### src/rtl/ipsxe_fft_sreg_delay_ctrl_if.sv
// Sample-stream, configuration and delay-line control bundle for the FFT
// shift-register delay controller. The master side is the stage driving
// samples and depth requests. The slave side is the controller.
interface ipsxe_fft_sreg_delay_ctrl_if #(
  parameter int unsigned CNT_WIDTH  = 5,
  parameter int unsigned ADDR_WIDTH = 4
);
  logic                  cfg_valid;
  logic [CNT_WIDTH-1:0]  cfg_depth;
  logic                  cfg_ready;
  logic                  cfg_err;
  logic                  flush;
  logic                  s_valid;
  logic                  s_ready;
  logic                  sreg_clken;
  logic [ADDR_WIDTH-1:0] sreg_addr;
  logic                  m_valid;
  logic [CNT_WIDTH-1:0]  fill_cnt;
  logic                  busy;

  modport master (
    output cfg_valid, cfg_depth, flush, s_valid,
    input  cfg_ready, cfg_err, s_ready, sreg_clken, sreg_addr, m_valid, fill_cnt, busy
  );

  modport slave (
    input  cfg_valid, cfg_depth, flush, s_valid,
    output cfg_ready, cfg_err, s_ready, sreg_clken, sreg_addr, m_valid, fill_cnt, busy
  );
endinterface

### src/rtl/ipsxe_fft_sreg_delay_ctrl.sv
// Sequencer for one dynamic-latency FFT delay line. It holds the programmed
// depth, gates the shift enable from the input stream, and counts the fill
// level. It flags delayed samples as valid once the line is primed.
module ipsxe_fft_sreg_delay_ctrl #(
  parameter int unsigned MAX_DEPTH  = 14,
  parameter int unsigned ADDR_WIDTH = 4,
  parameter int unsigned CNT_WIDTH  = 5
) (
  input  logic                          clk,
  input  logic                          rst_n,
  ipsxe_fft_sreg_delay_ctrl_if.slave    bus
);

  typedef enum logic [1:0] {
    ST_IDLE  = 2'd0,
    ST_RECFG = 2'd1,
    ST_FILL  = 2'd2,
    ST_RUN   = 2'd3
  } state_t;

  localparam logic [CNT_WIDTH-1:0] MAX_D = CNT_WIDTH'(MAX_DEPTH);
  localparam logic [CNT_WIDTH-1:0] ONE   = CNT_WIDTH'(1);

  state_t                state_q, state_d;
  logic [CNT_WIDTH-1:0]  depth_q, depth_d;
  logic [CNT_WIDTH-1:0]  fill_q, fill_d;
  logic [ADDR_WIDTH-1:0] addr_q, addr_d;
  logic                  m_valid_q, m_valid_d;
  logic                  cfg_err_q, cfg_err_d;

  logic                  s_ready;
  logic                  cfg_ready;
  logic                  acc;
  logic                  cfg_hs;
  logic                  cfg_legal;
  logic [CNT_WIDTH-1:0]  fill_inc;

  // Handshake readiness is a pure state decode, so it has no input-to-output path.
  always_comb begin
    s_ready   = 1'b0;
    cfg_ready = 1'b0;
    unique case (state_q)
      ST_IDLE:  cfg_ready = 1'b1;
      ST_RECFG: ;
      ST_FILL,
      ST_RUN: begin
        s_ready   = 1'b1;
        cfg_ready = 1'b1;
      end
      default: ;
    endcase
  end

  assign acc       = bus.s_valid & s_ready;
  assign cfg_hs    = bus.cfg_valid & cfg_ready;
  assign cfg_legal = (bus.cfg_depth != '0) && (bus.cfg_depth <= MAX_D);
  assign fill_inc  = fill_q + ONE;

  // Next-state logic. Priority order: legal config, then flush, then fill update.
  // A coincident accept still shifts the line. Its output validity uses the old
  // fill level and depth. The refill after config or flush then discards it.
  always_comb begin
    state_d   = state_q;
    depth_d   = depth_q;
    fill_d    = fill_q;
    addr_d    = addr_q;
    m_valid_d = acc & (fill_q >= depth_q);
    cfg_err_d = cfg_hs & ~cfg_legal;
    if (cfg_hs && cfg_legal) begin
      state_d = ST_RECFG;
      depth_d = bus.cfg_depth;
      addr_d  = ADDR_WIDTH'(bus.cfg_depth - ONE);
      fill_d  = '0;
    end else begin
      unique case (state_q)
        ST_IDLE:  ;
        ST_RECFG: state_d = ST_FILL;
        ST_FILL,
        ST_RUN: begin
          if (bus.flush) begin
            fill_d  = '0;
            state_d = ST_FILL;
          end else if (acc && (state_q == ST_FILL)) begin
            fill_d = fill_inc;
            if (fill_inc == depth_q) begin
              state_d = ST_RUN;
            end
          end
        end
        default: ;
      endcase
    end
  end

  // State and registered outputs. Reset is asynchronous.
  always_ff @(posedge clk or negedge rst_n) begin
    if (!rst_n) begin
      state_q   <= ST_IDLE;
      depth_q   <= '0;
      fill_q    <= '0;
      addr_q    <= '0;
      m_valid_q <= 1'b0;
      cfg_err_q <= 1'b0;
    end else begin
      state_q   <= state_d;
      depth_q   <= depth_d;
      fill_q    <= fill_d;
      addr_q    <= addr_d;
      m_valid_q <= m_valid_d;
      cfg_err_q <= cfg_err_d;
    end
  end

  assign bus.s_ready    = s_ready;
  assign bus.cfg_ready  = cfg_ready;
  assign bus.sreg_clken = acc;
  assign bus.sreg_addr  = addr_q;
  assign bus.m_valid    = m_valid_q;
  assign bus.cfg_err    = cfg_err_q;
  assign bus.fill_cnt   = fill_q;
  assign bus.busy       = (state_q != ST_IDLE);

endmodule
### src/flat_wrapper.sv
// flat-port wrapper written by rule: the top's interface ports become plain ports
module ipsxe_fft_sreg_delay_ctrl_flat 
#(
  parameter int unsigned MAX_DEPTH  = 14,
  parameter int unsigned ADDR_WIDTH = 4,
  parameter int unsigned CNT_WIDTH  = 5
)
  (clk, rst_n, bus_cfg_valid, bus_cfg_depth, bus_flush, bus_s_valid, bus_cfg_ready, bus_cfg_err, bus_s_ready, bus_sreg_clken, bus_sreg_addr, bus_m_valid, bus_fill_cnt, bus_busy);
  ipsxe_fft_sreg_delay_ctrl_if #(.CNT_WIDTH(CNT_WIDTH), .ADDR_WIDTH(ADDR_WIDTH)) bus_i ();
  input  logic clk;
  input  logic rst_n;
  input wire logic [$bits(bus_i.cfg_valid)-1:0] bus_cfg_valid;
  input wire logic [$bits(bus_i.cfg_depth)-1:0] bus_cfg_depth;
  input wire logic [$bits(bus_i.flush)-1:0] bus_flush;
  input wire logic [$bits(bus_i.s_valid)-1:0] bus_s_valid;
  output wire logic [$bits(bus_i.cfg_ready)-1:0] bus_cfg_ready;
  output wire logic [$bits(bus_i.cfg_err)-1:0] bus_cfg_err;
  output wire logic [$bits(bus_i.s_ready)-1:0] bus_s_ready;
  output wire logic [$bits(bus_i.sreg_clken)-1:0] bus_sreg_clken;
  output wire logic [$bits(bus_i.sreg_addr)-1:0] bus_sreg_addr;
  output wire logic [$bits(bus_i.m_valid)-1:0] bus_m_valid;
  output wire logic [$bits(bus_i.fill_cnt)-1:0] bus_fill_cnt;
  output wire logic [$bits(bus_i.busy)-1:0] bus_busy;
  assign bus_i.cfg_valid = bus_cfg_valid;
  assign bus_i.cfg_depth = bus_cfg_depth;
  assign bus_i.flush = bus_flush;
  assign bus_i.s_valid = bus_s_valid;
  assign bus_cfg_ready = bus_i.cfg_ready;
  assign bus_cfg_err = bus_i.cfg_err;
  assign bus_s_ready = bus_i.s_ready;
  assign bus_sreg_clken = bus_i.sreg_clken;
  assign bus_sreg_addr = bus_i.sreg_addr;
  assign bus_m_valid = bus_i.m_valid;
  assign bus_fill_cnt = bus_i.fill_cnt;
  assign bus_busy = bus_i.busy;
  ipsxe_fft_sreg_delay_ctrl #(.MAX_DEPTH(MAX_DEPTH), .ADDR_WIDTH(ADDR_WIDTH), .CNT_WIDTH(CNT_WIDTH)) u_core (.clk(clk), .rst_n(rst_n), .bus(bus_i));
endmodule
### config.mk
export PLATFORM = ihp-sg13g2
export DESIGN_NAME = ipsxe_fft_sreg_delay_ctrl_flat
export DESIGN_NICKNAME = d
export VERILOG_FILES = /design/src/rtl/ipsxe_fft_sreg_delay_ctrl_if.sv /design/src/rtl/ipsxe_fft_sreg_delay_ctrl.sv /design/src/flat_wrapper.sv
export SDC_FILE = /design/constraint.sdc
export NUM_CORES = 1
export LEC_CHECK = 0
export BUFFER_PORTS_ARGS = -buffer_cell sg13g2_buf_1
export CAP_MARGIN = 10
export CELL_PAD_IN_SITES_DETAIL_PLACEMENT = 0
export CELL_PAD_IN_SITES_GLOBAL_PLACEMENT = 1
export CORE_ASPECT_RATIO = 1.2
export CORE_MARGIN = 17
export CORE_UTILIZATION = 35
export CTS_CLUSTER_DIAMETER = 50
export CTS_CLUSTER_SIZE = 6
export DETAILED_ROUTE_END_ITERATION = 6
export HOLD_SLACK_MARGIN = 0.02
export PLACE_DENSITY_LB_ADDON = 0.1
export SLEW_MARGIN = 15
export SYNTH_ARGS = -nofsm -noshare
export SYNTH_HDL_FRONTEND = slang
export SYNTH_SLANG_ARGS = --single-unit
export TNS_END_PERCENT = 5
### constraint.sdc
create_clock -name clk -period 1.3 [get_ports clk]
set_input_delay 0.13 -clock clk [delete_from_list [all_inputs] [get_ports clk]]
set_output_delay 0.13 -clock clk [all_outputs]
set_load 0.05 [all_outputs]
==> flow_metrics.env <==
export IMPL_syn_area_mm2=0.001958
export IMPL_clk_pin_slew_worst_paths_ps=40
export IMPL_cts_made_buffers=5
export IMPL_status="completed"
export IMPL_n_tap_cell=0
export IMPL_holdBufCountCts=0
export IMPL_slew_viol_final=0
export IMPL_num_vias=943
export IMPL_finalSetupViolations=0
export IMPL_clock_skew_ps=5.422
export IMPL_grt_pass1_wl_um=6415
export IMPL_via_per_inst=5.785
export IMPL_drt_iter0_drc=60
export IMPL_die_h_um=115.9
export IMPL_criticalPathCategory="reg -> reg"
export IMPL_power_leakage_uw=0.1989
export IMPL_critical_path_arrival_ps=1130
export IMPL_power_density_mw_per_mm2=722.5
export IMPL_synthTopCellsByArea="dfrbpq_1 (45%), o21ai_1 (6.5%), nand2_1 (4.8%)"
export IMPL_p_sw_share_pct=28.84
export IMPL_p_clk_share_pct=17.8
export IMPL_max_freq_mhz=930.0
export IMPL_cts_resized=0
export IMPL_cts_sinks=18
export IMPL_synth_avg_cell_area_um2=15.79
export IMPL_clock_path_buffers=2
export IMPL_wirelength_um=3880
export IMPL_synth_cell_type_count=26
export IMPL_row_count=21
export IMPL_p_total_uw=1629
export IMPL_synth_seq_cells=18
export IMPL_layout_area_overhead_vs_synth_pct=15.20
export IMPL_post_cts_setup_buffers=0
export IMPL_grt_remaining_overflow=0
export IMPL_synth_top_cell_area_share_pct=45.04
export IMPL_cts_root_buffer="buf_4"
export IMPL_setup_tns_ps=0
export IMPL_intPower_uw=1159
export IMPL_syn_nets=134
export IMPL_peakVddDrop_v=0.004526
export IMPL_hold_class="in -> reg"
export IMPL_die_w_um=102.3
export IMPL_yosysTopAreaCell="dfrbpq_1"
export IMPL_grt_usage_pct=5.004
export IMPL_relSlewSlack_pct=91.03
export IMPL_cap_violations=0
export IMPL_htree_levels=2
export IMPL_combPwrFrac_pct=25.2
export IMPL_ant_nets=0
export IMPL_p_switching_uw=469.9
export IMPL_dp_hpwl_um=3142
export IMPL_diodes=0
export IMPL_drive_gt1_share_pct=5.521
export IMPL_dr_pass1_iters=4
export IMPL_postLayoutCoreUtil_pct=41.98
export IMPL_synthCells=124
export IMPL_min_period_over_period_pct=82.71
export IMPL_antenna_found_initial=0
export IMPL_period_minus_slack_ps=1075
export IMPL_rsz0062_at_grt="no"
export IMPL_ys_seq_area_share_pct=45.04
export IMPL_critPathLaunchType="flop"
export IMPL_multi_input_area_um2=985.2
export IMPL_tightest_slew_ps=224.9
export IMPL_io_buffers=24
export IMPL_whs_ps=118.9
export IMPL_boundaryPins=25
export IMPL_drcViolationCount=0
export IMPL_initial_core_util_pct=36.44
export IMPL_endpoint_kind="flop"
export IMPL_seqCellArea_um2=883.6
export IMPL_grt_pass1_vias=969
export IMPL_synth_warnings=1
export IMPL_dieArea_mm2=0.01186
export IMPL_pwr_share_seq_pct=57.0
export IMPL_tritoncts="built"
export IMPL_drt_wirelength_per_cell_um=23.80
export IMPL_fill_cells=361
export IMPL_hold_viol=0
export IMPL_cp_max_fo=6
export IMPL_clk_latency_ps=190
export IMPL_gp_congestion=0.4929
export IMPL_final_nets=172
export IMPL_grt_start_max_net_pins=9
export IMPL_worstPathRequired_ps=1360
export IMPL_core_area_mm2=0.005372
export IMPL_drv_fanout=0
## sequential cells by signal, summed over array words and instances (netlist names)
register              flops
u_core.bus.fill_cnt       5
u_core.bus.m_valid        1
u_core.state_q            2
u_core.bus.sreg_addr      4
u_core.bus.cfg_err        1
u_core.depth_q            5
## cell families (layout without fill, tap and decap cells)
logic type,count (synthesis),after routing,share of synthesized area (%)
flops,18,18,45.04
xor+xnor,9,9,6.673
compound gates,26,26,13.44
buf+inv,12,51,4.634
simple gates,55,55,26.51
mux,4,4,3.707
## power by group through the flow
stage                     Sequential, uW  Combinational [uW]  Clock, uW
after floorplan                     1000                 231          0
after global placement               938                 414          0
after detailed placement             938                 414          0
after global routing                 939                 457        325
after CTS                            929                 417        300
final                                928                 411        290
## per-layer routing
| layer | GRT usage, % | wire length, um | vias to the layer above |
|---|---|---|---|
| Metal5 | 0 | 0 | - |
| Metal1 | - | - | 519 |
| Metal2 | 12.90 | 2019 | 416 |
| Metal3 | 7.790 | 1812 | 8 |
| Metal4 | 0 | 47 | 0 |
## worst paths after layout
check	from	to	slack [ps]	cells past startpoint
hold reg to reg	u_core.bus.sreg_addr[0]$_DFFE_PN0P_	u_core.bus.sreg_addr[0]$_DFFE_PN0P_	280	2
setup reg to reg	u_core.bus.fill_cnt[2]$_DFFE_PN0P_	u_core.state_q[0]$_DFFE_PN0P_	220	6
hold / removal	bus_cfg_valid	u_core.bus.cfg_err$_DFF_PN0_	120	3
max in group asynchronous	rst_n	u_core.bus.sreg_addr[2]$_DFFE_PN0P_	810	2
setup / recovery	u_core.bus.fill_cnt[2]$_DFFE_PN0P_	u_core.state_q[0]$_DFFE_PN0P_	220	6
min in group asynchronous	rst_n	u_core.depth_q[3]$_DFFE_PN0P_	190	1
## metrics by stage
| step | area, um^2 | setup WS (ps) | cells |
|---|---|---|---|
| 2_1_floorplan | 1960 | 53.79 | 124 |
| 3_3_place_gp | 2165 | 197.3 | 155 |
| 3_5_place_dp | 2165 | 174.6 | 155 |
| 4_1_cts | 2255 | 218.2 | 163 |
| 5_1_grt | 2255 | 116.4 | 163 |
| 6_report | 2255 | 224.8 | 163 |
## synth_stat cells
master	instances
nor2_2	1
dfrbpq_1	18
a21o_1	7
nor2_1	9
nor3_1	8
xor2_1	3
nor4_2	2
nand2_1	13
inv_1	9
nand2b_1	5
or2_1	1
a22oi_1	1
nor4_1	2
and3_1	1
mux2_1	4
or4_1	1
o21ai_1	14
a21oi_1	4
nand4_1	3
buf_2	2
xnor2_1	6
buf_8	1
and4_1	2
nand3_1	1
nor2b_1	5
nand3b_1	1
## final cells by class
type	count	area share, %
clock inverter	2	0.4827
timing repair buffer	34	10.94
multi-input combinational	94	43.68
sequential	18	39.18
clock buffer	6	3.540
inverter	9	2.172
## placed cells by master (no fill, tap or decap), drive strengths merged
| master | n |
|---|---|
| buf | 40 |
| dfrbpq | 18 |
| o21ai | 14 |
| nand2 | 13 |
| inv | 11 |
| nor2 | 10 |
| nor3 | 8 |
| a21o | 7 |
| xnor2 | 6 |
| nand2b | 5 |
| nor2b | 5 |
| a21oi | 4 |
| mux2 | 4 |
| nor4 | 4 |
| nand4 | 3 |
| xor2 | 3 |
| and4 | 2 |
| or2 | 1 |
| or4 | 1 |
| and3 | 1 |
| nand3 | 1 |
| nand3b | 1 |
| a22oi | 1 |
## critical path: stages (launching register included)
cell	delay, ps
dfrbpq_1	230
buf_1	140
xnor2_1	120
xnor2_1	110
a21o_1	120
nand4_1	100
o21ai_1	110
Power figures use the tool's default switching activity.
